[src/rtl/spi_slave_burst_if.sv]
// rtl/spi_slave_burst_if.sv - SPI pins and register-file bus of spi_slave_burst
interface spi_slave_burst_if #(
    parameter int ASZ = 7,
    parameter int DSZ = 32
);
    logic           spi_sck;
    logic           spi_mosi;
    logic           spi_ncs;
    logic           spi_miso;
    logic           spi_miso_oe;
    logic [ASZ-1:0] addr;
    logic [DSZ-1:0] data_out;
    logic [DSZ-1:0] data_in;
    logic           wr_en;
    logic           rd_en;
    logic           busy;
    logic           abort;

    modport slave (
        input  spi_sck, spi_mosi, spi_ncs, data_in,
        output spi_miso, spi_miso_oe, addr, data_out, wr_en, rd_en, busy, abort
    );

    modport master (
        output spi_sck, spi_mosi, spi_ncs, data_in,
        input  spi_miso, spi_miso_oe, addr, data_out, wr_en, rd_en, busy, abort
    );
endinterface

[src/rtl/spi_slave_burst.sv]
// rtl/spi_slave_burst.sv - oversampled SPI register-interface slave with bursts and auto-increment
module spi_slave_burst #(
    parameter int ASZ  = 7,
    parameter int DSZ  = 32,
    parameter bit CPOL = 1'b0,
    parameter bit CPHA = 1'b0,
    parameter bit AINC = 1'b1
) (
    input  logic             clk,
    input  logic             rst,
    spi_slave_burst_if.slave spi_bus
);
    localparam int CMAX = (ASZ > DSZ) ? ASZ : DSZ;
    localparam int CW   = (CMAX > 1) ? $clog2(CMAX) : 1;

    typedef enum logic [1:0] {IDLE, CMD, ADDR, DATA} state_t;

    logic [1:0]     sck_sync_q, mosi_sync_q, ncs_sync_q;
    logic           sck_dly_q, ncs_dly_q;

    state_t         state_q, state_d;
    logic [CW-1:0]  cnt_q, cnt_d;
    logic           rnw_q, rnw_d;
    logic [ASZ-1:0] addr_sh_q, addr_sh_d;
    logic [DSZ-1:0] rx_sr_q, rx_sr_d;
    logic [DSZ-1:0] tx_sr_q, tx_sr_d;
    logic [ASZ-1:0] addr_q, addr_d;
    logic [DSZ-1:0] data_out_q, data_out_d;
    logic           wr_pend_q, wr_pend_d;
    logic           wr_en_q, wr_en_d;
    logic           rd_en_q, rd_en_d;
    logic           rd_cap_q, rd_cap_d;
    logic           busy_q, busy_d;
    logic           abort_q, abort_d;
    logic           miso_q, miso_d;
    logic           miso_oe_q, miso_oe_d;

    logic           sck_s, mosi_s, ncs_s;
    logic           phase_now, phase_prev;
    logic           sample_edge, shift_edge;
    logic           ncs_fall, ncs_rise;
    logic [ASZ:0]   addr_shift;
    logic [DSZ:0]   rx_shift;

    assign sck_s  = sck_sync_q[1];
    assign mosi_s = mosi_sync_q[1];
    assign ncs_s  = ncs_sync_q[1];

    // Folding CPOL in makes "leading edge" always a rising phase edge.
    assign phase_now   = sck_s ^ CPOL;
    assign phase_prev  = sck_dly_q ^ CPOL;
    assign sample_edge = CPHA ? (~phase_now & phase_prev) : (phase_now & ~phase_prev);
    assign shift_edge  = CPHA ? (phase_now & ~phase_prev) : (~phase_now & phase_prev);

    assign ncs_fall = ~ncs_s & ncs_dly_q;
    assign ncs_rise = ncs_s & ~ncs_dly_q;

    assign addr_shift = {addr_sh_q, mosi_s};
    assign rx_shift   = {rx_sr_q, mosi_s};

    always_comb begin
        state_d    = state_q;
        cnt_d      = cnt_q;
        rnw_d      = rnw_q;
        addr_sh_d  = addr_sh_q;
        rx_sr_d    = rx_sr_q;
        tx_sr_d    = tx_sr_q;
        addr_d     = addr_q;
        data_out_d = data_out_q;
        miso_d     = miso_q;
        wr_pend_d  = 1'b0;
        wr_en_d    = wr_pend_q;
        rd_en_d    = 1'b0;
        rd_cap_d   = rd_en_q;
        abort_d    = 1'b0;

        if (rd_cap_q) begin
            tx_sr_d = spi_bus.data_in;
        end
        if (wr_en_q && AINC) begin
            addr_d = addr_q + ASZ'(1);
        end

        if (ncs_s) begin
            state_d   = IDLE;
            cnt_d     = '0;
            rnw_d     = 1'b0;
            addr_sh_d = '0;
            rx_sr_d   = '0;
            tx_sr_d   = '0;
            miso_d    = 1'b0;
            if (ncs_rise && (state_q == CMD || state_q == ADDR ||
                             (state_q == DATA && cnt_q != '0))) begin
                abort_d = 1'b1;
            end
        end else begin
            case (state_q)
                IDLE: begin
                    if (ncs_fall) begin
                        state_d = CMD;
                        cnt_d   = '0;
                    end
                end
                CMD: begin
                    if (sample_edge) begin
                        rnw_d   = mosi_s;
                        state_d = ADDR;
                        cnt_d   = '0;
                    end
                end
                ADDR: begin
                    if (sample_edge) begin
                        addr_sh_d = addr_shift[ASZ-1:0];
                        if (cnt_q == CW'(ASZ - 1)) begin
                            addr_d  = addr_shift[ASZ-1:0];
                            state_d = DATA;
                            cnt_d   = '0;
                            rd_en_d = rnw_q;
                        end else begin
                            cnt_d = cnt_q + CW'(1);
                        end
                    end
                end
                DATA: begin
                    if (shift_edge && rnw_q) begin
                        miso_d  = tx_sr_q[DSZ-1];
                        tx_sr_d = {tx_sr_q[DSZ-2:0], 1'b0};
                    end
                    if (sample_edge) begin
                        rx_sr_d = rx_shift[DSZ-1:0];
                        if (cnt_q == CW'(DSZ - 1)) begin
                            cnt_d = '0;
                            // Reads bump the address before the prefetch so rd_en names the next word.
                            if (rnw_q) begin
                                if (AINC) begin
                                    addr_d = addr_q + ASZ'(1);
                                end
                                rd_en_d = 1'b1;
                            end else begin
                                data_out_d = rx_shift[DSZ-1:0];
                                wr_pend_d  = 1'b1;
                            end
                        end else begin
                            cnt_d = cnt_q + CW'(1);
                        end
                    end
                end
                default: state_d = IDLE;
            endcase
        end

        busy_d    = (state_d != IDLE);
        miso_oe_d = busy_d;
    end

    // nCS sync resets low so a frame already running at reset release never shows a falling edge.
    always_ff @(posedge clk or posedge rst) begin
        if (rst) begin
            sck_sync_q  <= {2{CPOL}};
            mosi_sync_q <= 2'b00;
            ncs_sync_q  <= 2'b00;
            sck_dly_q   <= CPOL;
            ncs_dly_q   <= 1'b0;
            state_q     <= IDLE;
            cnt_q       <= '0;
            rnw_q       <= 1'b0;
            addr_sh_q   <= '0;
            rx_sr_q     <= '0;
            tx_sr_q     <= '0;
            addr_q      <= '0;
            data_out_q  <= '0;
            wr_pend_q   <= 1'b0;
            wr_en_q     <= 1'b0;
            rd_en_q     <= 1'b0;
            rd_cap_q    <= 1'b0;
            busy_q      <= 1'b0;
            abort_q     <= 1'b0;
            miso_q      <= 1'b0;
            miso_oe_q   <= 1'b0;
        end else begin
            sck_sync_q  <= {sck_sync_q[0], spi_bus.spi_sck};
            mosi_sync_q <= {mosi_sync_q[0], spi_bus.spi_mosi};
            ncs_sync_q  <= {ncs_sync_q[0], spi_bus.spi_ncs};
            sck_dly_q   <= sck_s;
            ncs_dly_q   <= ncs_s;
            state_q     <= state_d;
            cnt_q       <= cnt_d;
            rnw_q       <= rnw_d;
            addr_sh_q   <= addr_sh_d;
            rx_sr_q     <= rx_sr_d;
            tx_sr_q     <= tx_sr_d;
            addr_q      <= addr_d;
            data_out_q  <= data_out_d;
            wr_pend_q   <= wr_pend_d;
            wr_en_q     <= wr_en_d;
            rd_en_q     <= rd_en_d;
            rd_cap_q    <= rd_cap_d;
            busy_q      <= busy_d;
            abort_q     <= abort_d;
            miso_q      <= miso_d;
            miso_oe_q   <= miso_oe_d;
        end
    end

    assign spi_bus.spi_miso    = miso_q;
    assign spi_bus.spi_miso_oe = miso_oe_q;
    assign spi_bus.addr        = addr_q;
    assign spi_bus.data_out    = data_out_q;
    assign spi_bus.wr_en       = wr_en_q;
    assign spi_bus.rd_en       = rd_en_q;
    assign spi_bus.busy        = busy_q;
    assign spi_bus.abort       = abort_q;
endmodule
[src/flat_wrapper.sv]
// flat-port wrapper written by rule: the top's interface ports become plain ports
module spi_slave_burst_flat 
#(
    parameter int ASZ  = 7,
    parameter int DSZ  = 32,
    parameter bit CPOL = 1'b0,
    parameter bit CPHA = 1'b0,
    parameter bit AINC = 1'b1
)
  (clk, rst, spi_bus_spi_sck, spi_bus_spi_mosi, spi_bus_spi_ncs, spi_bus_data_in, spi_bus_spi_miso, spi_bus_spi_miso_oe, spi_bus_addr, spi_bus_data_out, spi_bus_wr_en, spi_bus_rd_en, spi_bus_busy, spi_bus_abort);
  spi_slave_burst_if #(.ASZ(ASZ), .DSZ(DSZ)) spi_bus_i ();
  input  logic clk;
  input  logic rst;
  input wire logic [$bits(spi_bus_i.spi_sck)-1:0] spi_bus_spi_sck;
  input wire logic [$bits(spi_bus_i.spi_mosi)-1:0] spi_bus_spi_mosi;
  input wire logic [$bits(spi_bus_i.spi_ncs)-1:0] spi_bus_spi_ncs;
  input wire logic [$bits(spi_bus_i.data_in)-1:0] spi_bus_data_in;
  output wire logic [$bits(spi_bus_i.spi_miso)-1:0] spi_bus_spi_miso;
  output wire logic [$bits(spi_bus_i.spi_miso_oe)-1:0] spi_bus_spi_miso_oe;
  output wire logic [$bits(spi_bus_i.addr)-1:0] spi_bus_addr;
  output wire logic [$bits(spi_bus_i.data_out)-1:0] spi_bus_data_out;
  output wire logic [$bits(spi_bus_i.wr_en)-1:0] spi_bus_wr_en;
  output wire logic [$bits(spi_bus_i.rd_en)-1:0] spi_bus_rd_en;
  output wire logic [$bits(spi_bus_i.busy)-1:0] spi_bus_busy;
  output wire logic [$bits(spi_bus_i.abort)-1:0] spi_bus_abort;
  assign spi_bus_i.spi_sck = spi_bus_spi_sck;
  assign spi_bus_i.spi_mosi = spi_bus_spi_mosi;
  assign spi_bus_i.spi_ncs = spi_bus_spi_ncs;
  assign spi_bus_i.data_in = spi_bus_data_in;
  assign spi_bus_spi_miso = spi_bus_i.spi_miso;
  assign spi_bus_spi_miso_oe = spi_bus_i.spi_miso_oe;
  assign spi_bus_addr = spi_bus_i.addr;
  assign spi_bus_data_out = spi_bus_i.data_out;
  assign spi_bus_wr_en = spi_bus_i.wr_en;
  assign spi_bus_rd_en = spi_bus_i.rd_en;
  assign spi_bus_busy = spi_bus_i.busy;
  assign spi_bus_abort = spi_bus_i.abort;
  spi_slave_burst #(.ASZ(ASZ), .DSZ(DSZ), .CPOL(CPOL), .CPHA(CPHA), .AINC(AINC)) u_core (.clk(clk), .rst(rst), .spi_bus(spi_bus_i));
endmodule
[config.mk]
export PLATFORM = asap7
export DESIGN_NAME = spi_slave_burst_flat
export DESIGN_NICKNAME = d
export VERILOG_FILES = /design/src/rtl/spi_slave_burst_if.sv /design/src/rtl/spi_slave_burst.sv /design/src/flat_wrapper.sv
export SDC_FILE = /design/constraint.sdc
export NUM_CORES = 1
export LEC_CHECK = 0
export BUFFER_PORTS_ARGS = -buffer_cell BUFx2_ASAP7_75t_R
export CAP_MARGIN = 10
export CORE_ASPECT_RATIO = 0.5
export CORE_MARGIN = 2
export CORE_UTILIZATION = 55
export CORNER = BC
export CTS_CLUSTER_DIAMETER = 50
export DETAILED_ROUTE_END_ITERATION = 7
export PLACE_DENSITY = 0.75
export SYNTH_ARGS = -nofsm -noshare
export SYNTH_HDL_FRONTEND = slang
export SYNTH_SLANG_ARGS = --single-unit
[constraint.sdc]
# times in ps, capacitances in fF
create_clock -name clk -period 418 [get_ports clk]
set_input_delay 20.9 -clock clk [delete_from_list [all_inputs] [get_ports clk]]
set_output_delay 20.9 -clock clk [all_outputs]
set_load 0.5 [all_outputs]
-- Word-level counts from Yosys, hierarchy flattened
Index checks and enable logic that the tools add are counted.
- bitwise gates (word level): 9
- equal/unequal tests: 9
- multiplexer cells: 52
- add/subtract/negate cells: 2
- reductions and logical operators: 19
- operators with widths (kind ; number):
    2-to-1 mux 32 bit ; 4
    2-to-1 mux 31 bit ; 3
    2-to-1 mux 7 bit ; 7
    2-to-1 mux 5 bit ; 7
    one-hot mux 5 bit (4 select lines) ; 1
    2-to-1 mux 1 bit ; 19
    2-to-1 mux 6 bit ; 3
    one-hot mux 7 bit (2 select lines) ; 1
    inequality test 3 x 1 -> 1 bit (second input constant) ; 4
    nonzero test 2 bit ; 6
    2-to-1 mux 2 bit ; 5
    AND reduction 2 bit ; 4
    adder 7 x 1 -> 7 bit (second input constant) ; 1
    one-hot mux 2 bit (3 select lines) ; 1
    adder 5 x 1 -> 5 bit (second input constant) ; 1
    == test 5 x 3 -> 1 bit (second input constant) ; 1
    == test 5 bit (second input constant) ; 1
    NOT 1 bit ; 5
    AND reduction 5 bit ; 1
    nonzero test 5 bit ; 1
    AND 1 bit ; 4
    == test 2 bit (second input constant) ; 2
    AND reduction 4 bit ; 1
    logical AND 1 bit ; 3
    4 further kinds ; 5
- flip-flop bits (word level): 131

-- Longest topological paths before layout
Gate-level depths: netlist (run 1).
- depth after elaboration: 7
- mapped depth: 8
- mapped depth without buffers: 5

-- Worst setup path before layout (run 1)
Ideal clock, no wire load.
- kind: register to register
- start point: register u_core.cnt_q[2]
- end point: register u_core.addr_q[5], in the netlist u_core.spi_bus.addr[5]
- arrival: 188.5 ps
- buffers on the path: 0
- data required time: 403.4 ps
- cell stages (with the launch flop): 6
- period minus slack after synthesis: 203.1 ps
- path slack: 214.9 ps
- library setup time: 14.6 ps
- path through: DFFASRHQNx1 > OR5x1 > OR5x1 > NOR2x1 > AO32x1 > OR2x2
- longest elaborated chain between the ends: 5
- elaborated cells between the ends (all ways): 8
- classes of those cells: eq/ne (2); mux (6)
- RTL lines (item ; line ; RTL):
    start: declaration ; spi_slave_burst.sv:22 ; logic [CW-1:0] cnt_q, cnt_d;
    start signal: assignment ; spi_slave_burst.sv:187 ; cnt_q <= cnt_d;
    == test 5 bit or == test 5 x 3 -> 1 bit (tied branches) ; spi_slave_burst.sv:131, spi_slave_burst.sv:114 ;
    2-to-1 mux 7 bit (on tied branches) ; spi_slave_burst.sv:131, spi_slave_burst.sv:114 ;
    2-to-1 mux 7 bit (on tied branches) ; spi_slave_burst.sv:129, spi_slave_burst.sv:112 ;
    one-hot mux 7 bit (2 select lines) * ; spi_slave_burst.sv:97 ; case (state_q)
    2-to-1 mux 7 bit * ; spi_slave_burst.sv:84 ; if (ncs_s) begin
    net u_core.addr_d[5] ; spi_slave_burst.sv:27 ; logic [ASZ-1:0] addr_q, addr_d;
    end signal: assignment ; spi_slave_burst.sv:192 ; addr_q <= addr_d;
    end: declaration ; spi_slave_burst.sv:27 ;
Mark *: on every way through the listed nets, which the timed path passes. The rest lies on a longest branch.
A chain may end at the register's enable or synchronous reset.

-- Worst setup path after layout (run 1)
- start point: register u_core.state_q[0]
- end point: register u_core.tx_sr_q[8]
- longest elaborated chain between the ends: 3
- RTL lines (item ; line ; RTL):
    start: declaration ; spi_slave_burst.sv:21 ; state_t state_q, state_d;
    start signal: assignment ; spi_slave_burst.sv:186 ; state_q <= state_d;
    == test 2 bit ; spi_slave_burst.sv:97 ;
    2-to-1 mux 32 bit ; spi_slave_burst.sv:97 ;
    2-to-1 mux 32 bit ; spi_slave_burst.sv:84 ;
    net u_core.tx_sr_d[8] ; spi_slave_burst.sv:26 ; logic [DSZ-1:0] tx_sr_q, tx_sr_d;
    end signal: assignment ; spi_slave_burst.sv:191 ; tx_sr_q <= tx_sr_d;
    end: declaration ; spi_slave_burst.sv:26 ;
The timed path passes the listed nets, and every way through them passes these cells.

==> results of run 1 <==
where the power goes:
part           internal, uW  switching, uW  leakage [uW]
sequential              268           4.16        0.0132
combinational          25.1           40.9        0.0403
clock                   252            217       0.00424
total                   546            263        0.0578
per-layer routing:
layer  global-route usage (%)  vias to the layer above  wire (um)
M1                          -                     2436          -
M2                      16.90                     3567        691
M3                      13.78                      380        834
M4                      2.483                       59        165
M5                      1.571                        0         39
M6                          0                        0          0
M7                          0                        -          0
path summary, 6_finish.rpt:
path | from | endpoint
worst min-delay path | rst | u_core.spi_bus.data_out[21]
worst min register to register | u_core.ncs_sync_q[0] | u_core.ncs_sync_q[1]
worst max-delay path | u_core.state_q[0] | u_core.tx_sr_q[8]
worst max register to register | u_core.state_q[0] | u_core.tx_sr_q[8]
max in group asynchronous | rst | u_core.spi_bus.data_out[20]
min in group clk | spi_bus_data_in[29] | u_core.tx_sr_q[29]
kinds of logic after synthesis:
family / after synthesis
compound gates: 169
simple gates: 156
buf+inv: 143
flops: 131
xor+xnor: 7
other cells: 1
placed cells by master (no fill, tap or decap), drive strengths merged:
| master | n |
|---|---|
| BUF | 180 |
| DFFASRHQN | 131 |
| TIEHI | 131 |
| INV | 114 |
| NAND2 | 108 |
| OA211 | 71 |
| OA21 | 36 |
| AOI211 | 31 |
| AO21 | 12 |
| OR2 | 9 |
| NOR2 | 7 |
| AND3 | 7 |
| AO32 | 7 |
| OR3 | 6 |
| OR5 | 5 |
| XNOR2 | 5 |
| OR4 | 4 |
| OAI21 | 4 |
| AND4 | 4 |
| AO22 | 4 |
| AND2 | 3 |
| AOI21 | 2 |
| XOR2 | 2 |
| NOR3 | 1 |
| NAND3 | 1 |
| AND5 | 1 |
| OAI22 | 1 |
| AO221 | 1 |
| CKINVDC | 1 |
stage by stage:
stage,setup slack (ps),utilization [%]
after floorplan,153.2,-
after global placement,147.1,63.66
after detailed placement,143.5,63.66
after CTS,141.1,69.92
after global routing,119.0,69.96
final,130.0,69.96
area by class of cell:
cell class / count / area [um2]
sequential: 131 / 49.66
timing repair buffer: 161 / 11.94
multi-input combinational: 332 / 36.06
clock buffer: 19 / 3.514
fill: 863 / 49.28
tie: 131 / 5.730
inverter: 102 / 4.534
clock inverter: 13 / 1.429
tap: 66 / 1.925
sequential cells by signal, indices dropped and copies added (netlist names), 2 cells and up:
signal	count
u_core.cnt_q	5
u_core.rx_sr_q	31
u_core.sck_sync_q	2
u_core.state_q	2
u_core.spi_bus.data_out	32
u_core.spi_bus.addr	7
u_core.addr_sh_q	6
u_core.tx_sr_q	32
u_core.mosi_sync_q	2
u_core.ncs_sync_q	2
worst min-delay path: stages:
cell and delay [ps]:
BUFx2 10, BUFx2 13, INVx3 44
==> results_dict.tcl, run 1 <==
set metrics [dict create \
    routedWlPerCell_um 1.813 \
    synthesis.area_um2 93.98 \
    htree_levels 4 \
    leakagePower_uw 0.05776 \
    power_density_nw_per_um2 7042 \
    vdd_ir_drop_max_uv 3395 \
    stdcell_count 955 \
    finalHoldViolCount 0 \
    path_max_fanout 34 \
    synthCells 607 \
    setup_tns_ps 0 \
    drt-initial-drc-count 303 \
    grt_pass1_wl_um 2870 \
    grt_use_total_pct 7.100 \
    num_rows 33 \
    post_cts_resized 0 \
    firstDrtPassIters 6 \
    postCtsSetupBuffers 0 \
    hold_ws_ps 0.4570 \
    r2r_cells 6 \
    synth_top_cell_area_share_pct 52.84 \
    clkTransAtPathRegs_ps 12 \
    io_pins 82 \
    period_share_pct 68.89 \
    die_area_um2 297.8 \
    critical_path_cell_count 6 \
    ys_ff_latch 131 \
    totalWireLength_um 1731 \
    gr-total-overflow 0 \
    synth-compound-area-share_pct 22.15 \
    drv_slew 0 \
    p_total_uw 808.4 \
    end_kind "flip-flop" \
    synth_top_area_cell "DFFASRHQNx1" \
    crit_type "reg2reg" \
    yosysWarningCount 1 \
    hold_path_class "in2async" \
    synth_cell_type_count 35 \
    place_hpwl_um 1136 \
    core-area_um2 164.1 \
    path_buf_inv 2 \
    max_clock_freq_mhz 3473 \
    route.detailed.drc 0 \
    synthXorXnorAreaFrac_pct 1.195 \
    max-clock-path-buffers 2 \
    synth_most_common_cell "DFFASRHQNx1" \
    grt_pass1_vias 5990 \
    gp_congestion 0.5791 \
    r2r_slack_ps 130 \
    slowest_stage "DFFASRHQNx1" \
    cts_root_buffer "BUFx4" \
    rsz0062_at_grt "false" \
    synth_common_cells "DFFASRHQNx1, NAND2x1, INVx1, OA211x2, OA21x2" \
    worstPathCellList "NOR2x1, AND4x1, BUFx3, INVx2, OA211x2, AOI211x1" \
    synth_flop_cell "DFFASRHQNx1" \
    vias 6442 \
    avgSynthCellArea_um2 0.1548 \
    required_ps 462 \
    cap_viol_max_count 0 \
    grt_max_degree 68 \
    clock-sinks 131 \
    drive_gt1_share_pct 37.01 \
    tightest_slew_ps 207.4 \
    synth_comb_area_leader "compound AO/OA/AOI/OAI gates" \
    design_area_um2 114.8 \
    status "completed" \
    async_reset_ff_share_pct 100.0 \
    placed_area_um2 104.5 \
    clock_latency_ps 61 \
    cts_hold_buf 73 \
    seq_area_frac_synth_pct 52.84 \
    cts_buffers 17 \
    timing.slew.headroom_pct 35.18 \
    cp_top_family "buffers and inverters" \
    ys_top_cells_by_area "DFFASRHQNx1, NAND2x1, OA211x2, AOI211x1, INVx1" \
    critPathMaxStageDelay_ps 61 \
    synthAdderAreaFrac_pct 0 \
    vias_per_cell 6.746 \
    io_buffers 81 \
    synthSimpleGateAreaFrac_pct 14.99 \
    start_util_pct 57.28 \
    skew_ps 3.770 \
    layout.nets 913 \
    die_y_um 13.24 \
    antenna_cells 0 \
    syn_to_final_growth_pct 22.14 \
    cts_tree "built" \
    dp_cells 849 \
    drtAntennaViolNets 0 \
    die_x_um 22.49 \
    cp.arrival_ps 332 \
    period_minus_slack_ps 288.0 \
    startpoint_type "flip-flop" \
    setup_viol 0 \
]
Power figures use the tool's default switching activity.
==> run 2, diff against run 1 <==
--- a/config.mk
+++ b/config.mk
@@ -5,6 +5,7 @@
 export SDC_FILE = /design/constraint.sdc
 export NUM_CORES = 1
 export LEC_CHECK = 0
+export ABC_AREA = 1
 export BUFFER_PORTS_ARGS = -buffer_cell BUFx2_ASAP7_75t_R
 export CAP_MARGIN = 10
 export CORE_ASPECT_RATIO = 0.5
==> constraint.sdc (replaced) <==
# times in ps, capacitances in fF
create_clock -name clk -period 270 [get_ports clk]
set_input_delay 13.5 -clock clk [delete_from_list [all_inputs] [get_ports clk]]
set_output_delay 13.5 -clock clk [all_outputs]
set_load 0.5 [all_outputs]
==> run 2 against run 1 <==
  * Sequential power grew 52%
  * Worst setup slack lost 90 ps
  * Via count grew 9.2%
  * Flip-flop and latch count is the same
  * Global-route usage grew 0.73 points
  * Worst hold slack gained 2.4 ps
  * Critical path type unchanged
  * Largest cell class unchanged
==> results_dict.tcl, run 2 <==
set metrics [dict create \
    gp_congestion 0.5693 \
    synth_cell_type_count 31 \
    start_util_pct 56.49 \
    synth_top_cell_area_share_pct 51.26 \
    grt_use_total_pct 7.833 \
    avgSynthCellArea_um2 0.1419 \
    grt_use_m3_pct 14.70 \
    required_ps 315 \
    core-area_um2 171.5 \
    synth_top_area_cell "DFFASRHQNx1" \
    status "completed" \
    busiest_layer "M2" \
    io_buffers 81 \
    path_max_fanout 32 \
    clock-sinks 131 \
    die_area_um2 304.8 \
    tightest_slew_ps 153.8 \
    routedWlPerCell_um 1.761 \
    stdcell_count 1083 \
    cts_root_buffer "BUFx4" \
    cts_buffers 17 \
    power_density_nw_per_um2 10810 \
    crit_type "reg2reg" \
    ys_top_cells_by_area "DFFASRHQNx1, NOR2x1, AO21x1, INVx1, AO22x1" \
    r2r_cells 6 \
    io_pins 82 \
    synth_common_cells "INVx1, DFFASRHQNx1, NOR2x1, AO21x1, AND3x1" \
    hold_depth 5 \
    syn_to_final_growth_pct 26.11 \
    startpoint_type "flip-flop" \
    place_hpwl_um 1257 \
    final_common_cell "BUFx2" \
    setup_tns_ps 0 \
    finalHoldViolCount 0 \
    drt-initial-drc-count 175 \
    clock_latency_ps 63 \
    synthesis.area_um2 96.88 \
    synth_flop_cell "DFFASRHQNx1" \
    hold_path_class "in2reg" \
    cp.arrival_ps 275 \
    grt_pass1_vias 6390 \
    die_x_um 22.77 \
    end_kind "flip-flop" \
    use_m2_pct 19.28 \
    synthCells 683 \
    period_share_pct 85.04 \
    antenna_cells 0 \
    clkTransAtPathRegs_ps 13 \
    synth_most_common_cell "INVx1" \
    post_cts_resized 0 \
    async_reset_ff_share_pct 100.0 \
    max_clock_freq_mhz 4355 \
    grt_max_degree 65 \
    dp_cells 941 \
    placed_area_um2 108.9 \
    seq_area_frac_synth_pct 51.26 \
    vdd_ir_drop_max_uv 4972 \
    setup_viol 0 \
    multi_input_area_um2 38.08 \
    die_y_um 13.39 \
    period_minus_slack_ps 229.6 \
    vias 7032 \
    num_rows 34 \
    drv_slew 0 \
    ys_ff_latch 131 \
    skew_ps 5.178 \
    gr-total-overflow 0 \
    yosysWarningCount 1 \
    layout.nets 1039 \
    htree_levels 4 \
    max-clock-path-buffers 2 \
    grt_pass1_wl_um 3156 \
    seq_area_um2 49.66 \
    leakagePower_uw 0.06018 \
    cts_tree "built" \
    m4_usage_pct 2.536 \
    rsz0062_at_grt "false" \
    cap_viol_max_count 0 \
    vias_per_cell 6.493 \
    timing.slew.headroom_pct 51.94 \
    postCtsSetupBuffers 0 \
    layout_common_cells "BUFx2, INVx1, DFFASRHQNx1, TIEHIx1, NOR2x1" \
    dp_worst_setup_slack_ps 51.54 \
    fillers 865 \
    route.detailed.drc 0 \
    firstDrtPassIters 4 \
    setup_ws_ps 40.39 \
    drive_gt1_share_pct 28.87 \
    totalWireLength_um 1907 \
    drtAntennaViolNets 0 \
    design_area_um2 122.2 \
    final_util_pct 71.23 \
    r2r_slack_ps 40 \
]
[run 2: cell types whose count changed after synthesis, sizes merged, moves of 10 or more]
| cell | delta |
|---|---|
| AND3 | +33 |
| NOR2 | +88 |
| AOI211 | -31 |
| NAND2 | -77 |
| AOI21 | +10 |
| AO22 | +30 |
| OAI21 | +11 |
| OA21 | -33 |
| NAND3 | +10 |
| AO21 | +98 |
| OA211 | -70 |
| INV | +36 |
[run 2: logic make-up after synthesis]
kind of cell,Yosys count,synth area share [%]
xor+xnor,5,0.8277
simple gates,200,19.95
buf+inv,171,9.391
other cells,1,0.04515
compound gates,175,18.53
flops,131,51.26
[run 2: critical path: stages (launching register included)]
cell and delay (ps):
DFFASRHQNx1 64, NOR2x2 20, INVx2 18, OR4x1 36, NOR2x1 10, BUFx3 26, AO22x1 27
[run 2: power by group]
group	internal, uW	switching, uW
sequential	412	4.52
combinational	40.7	68.2
clock	460	335
total	913	408
[run 2: path summary, 6_finish.rpt]
kind                                    start                     endpoint
min in group asynchronous                 rst  u_core.spi_bus.data_out[15]
max in group asynchronous                 rst   u_core.spi_bus.data_out[7]
max                         u_core.state_q[0]           u_core.tx_sr_q[10]
min                        spi_bus_data_in[0]            u_core.tx_sr_q[0]
min reg2reg                    u_core.wr_en_d         u_core.spi_bus.wr_en
max reg2reg                 u_core.state_q[0]           u_core.tx_sr_q[10]
[run 2: routing by layer]
layer	wire (um)	share of wire (%)
M7	0	0
M6	0	0
M5	57	3.0
M4	192	10
M3	913	48
M2	743	39
[run 2: final cells by class]
cell class,instances,area share [%]
clock buffer,21,3.425
inverter,138,5.036
tie,131,4.690
timing repair buffer,203,12.54
sequential,131,40.64
multi-input combinational,380,31.17
tap,68,1.623
clock inverter,11,0.8711
[run 2: repair_timing]
item / CTS / global route
hold endpoints to repair: 86 / 4
hold buffers: 109 / 1
setup endpoints to repair: 0 / 0
[run 2: metrics by stage]
| stage | hold slack (ps) | total power (uW) |
|---|---|---|
| after global placement | 14.69 | 507.5 |
| after global routing | 0.0004372 | 1358 |
| after detailed placement | 14.69 | 507.6 |
| after floorplan | 3.528 | 487.2 |
| after CTS | 0.1619 | 1325 |
| final | 2.905 | 1321 |
==> run 3, diff against run 2 <==
==> constraint.sdc (replaced) <==
# times in ps, capacitances in fF
create_clock -name clk -period 219 [get_ports clk]
set_input_delay 10.95 -clock clk [delete_from_list [all_inputs] [get_ports clk]]
set_output_delay 10.95 -clock clk [all_outputs]
set_load 10 [all_outputs]
==> run 3 against run 2 <==
  * Non-clock buffer count rose by 12
  * Design area rose by 0.43%
  * Wire length rose by 5.6%
  * Power rose by 19%
  * Utilization rose by 0.31 points
  * Count of clock-buffer cells in the layout fell by 1
  * Critical endpoint is now u_core.tx_sr_q[24]
  * Register-to-register slack got worse by 35 ps
  * Die area did not move
  * Sequential share of layout area fell by 0.17 points
  * Sequential power rose by 23%
  * Clock skew fell by 1.3 ps
  * Final cell count rose by 1.0%
==> results_dict.tcl, run 3 (synthesis gave the netlist of run 2 again) <==
set metrics [dict create \
    status "completed" \
    period_share_pct 97.32 \
    path_max_fanout 32 \
    power_density_nw_per_um2 12810 \
    r2r_cells 5 \
    period_minus_slack_ps 213.1 \
    final_util_pct 71.54 \
    finalHoldViolCount 0 \
    totalWireLength_um 2014 \
    clkTransAtPathRegs_ps 12 \
    setup_ws_ps 5.870 \
    setup_tns_ps 0 \
    post_cts_resized 0 \
    grt_pass1_wl_um 3288 \
    wl_m3_um 1003 \
    num_rows 34 \
    cp_top_family "simple AND/OR/NAND/NOR gates" \
    rr_endpoint "u_core.tx_sr_q[24]" \
    highest_layer "M5" \
    worstPathCellList "NOR2x2, INVx2, OR4x1, AND2x2, AO22x1" \
    htree_levels 4 \
    layout_common_cells "BUFx2, INVx1, DFFASRHQNx1, TIEHIx1, NOR2x1" \
    routedWlPerCell_um 1.841 \
    grt_max_degree 37 \
    critPathMaxStageDelay_ps 58 \
    io_pins 82 \
    start_util_pct 56.49 \
    die_area_um2 304.8 \
    clock_latency_ps 63 \
    cts_tree "built" \
    reg2reg_from "u_core.state_q[1]" \
    firstDrtPassIters 4 \
    syn_to_final_growth_pct 26.65 \
    max_clock_freq_mhz 4692 \
    clock-sinks 131 \
    max-clock-path-buffers 2 \
    cp.arrival_ps 269 \
    drt-initial-drc-count 212 \
    hold_path_class "in2async" \
    r2r_slack_ps 6 \
    layout.nets 1051 \
    required_ps 275 \
    place_hpwl_um 1321 \
    grt_pass1_vias 6602 \
    end_kind "flip-flop" \
    dp_worst_setup_slack_ps 15.38 \
    cts_hold_buf 115 \
    drv_slew 0 \
    die_y_um 13.39 \
    final_common_cell "BUFx2" \
    drive_gt1_share_pct 29.63 \
    cts_buffers 17 \
    antenna_cells 0 \
    slowest_stage "DFFASRHQNx1" \
    rsz0062_at_grt "false" \
    timing.slew.headroom_pct 59.28 \
    leakagePower_uw 0.06072 \
    gr-total-overflow 0 \
    setup_viol 0 \
    path_buf_inv 1 \
    route.detailed.drc 0 \
    grt_use_total_pct 8.224 \
    cts_root_buffer "BUFx4" \
    wl_m4_um 229 \
    vias_per_cell 6.559 \
    startpoint_type "flip-flop" \
    hold_ws_ps 5.424 \
    drt-m2-wl_um 721 \
    vias 7176 \
    postCtsSetupBuffers 0 \
    vdd_ir_drop_max_uv 5960 \
    drtAntennaViolNets 0 \
    die_x_um 22.77 \
    skew_ps 3.841 \
    crit_type "reg2reg" \
    tightest_slew_ps 130.3 \
    core-area_um2 171.5 \
    io_buffers 81 \
    cap_viol_max_count 0 \
    gp_congestion 0.5710 \
]
## run 3: power breakdown
part	switching (uW)	internal, uW
Sequential	4.69	508
Clock	395	518
Combinational	92.3	53.0
Total	492	1080
## run 3: worst register-to-register path: cells and delay by family (launching register included)
kind / cells / stage delay (ps)
compound gates: 1 / 37
simple gates: 3 / 95
flops: 1 / 58
buf+inv: 1 / 17
## run 3: per-stage QoR
step	instance area, um2	total power (uW)	std cells
2_1_floorplan	102.6	605.9	813
3_3_place_gp	109.5	634.9	948
3_5_place_dp	109.5	635.0	948
4_1_cts	122.7	1577	1094
5_1_grt	122.7	1617	1094
6_report	122.7	1572	1094
## run 3: area by class of cell
cell class	count	area (um2)
multi-input cells	380	38.08
clock buffers	20	3.849
repair buffers	215	16.30
flip-flops and latches	131	49.66
inverters	138	6.153
tie cells	131	5.730
fillers	865	48.81
well taps	68	1.983
clock inverters	11	0.9477
## run 3: worst max path at each step
| stage | from | to | slack, ps | cells past startpoint |
|---|---|---|---|---|
| 6_report | u_core.state_q[1] | u_core.tx_sr_q[24] | 6 | 5 |
| 4_1_cts | u_core.state_q[1] | u_core.tx_sr_q[23] | 12 | 5 |
| 3_3_place_gp | u_core.state_q[1] | u_core.tx_sr_q[6] | 18 | 5 |
| 5_1_grt | u_core.state_q[1] | u_core.tx_sr_q[4] | 2 | 5 |
| 2_1_floorplan | u_core.cnt_q[0] | u_core.spi_bus.data_out[7] | 23 | 7 |
| 3_5_place_dp | u_core.state_q[1] | u_core.tx_sr_q[22] | 15 | 5 |
## run 3: routing by layer
layer	vias to the layer above	track usage, %
M1	2694	-
M2	3878	18.97
M3	524	16.44
M4	80	2.626
M5	0	2.163
M6	0	0
M7	-	0
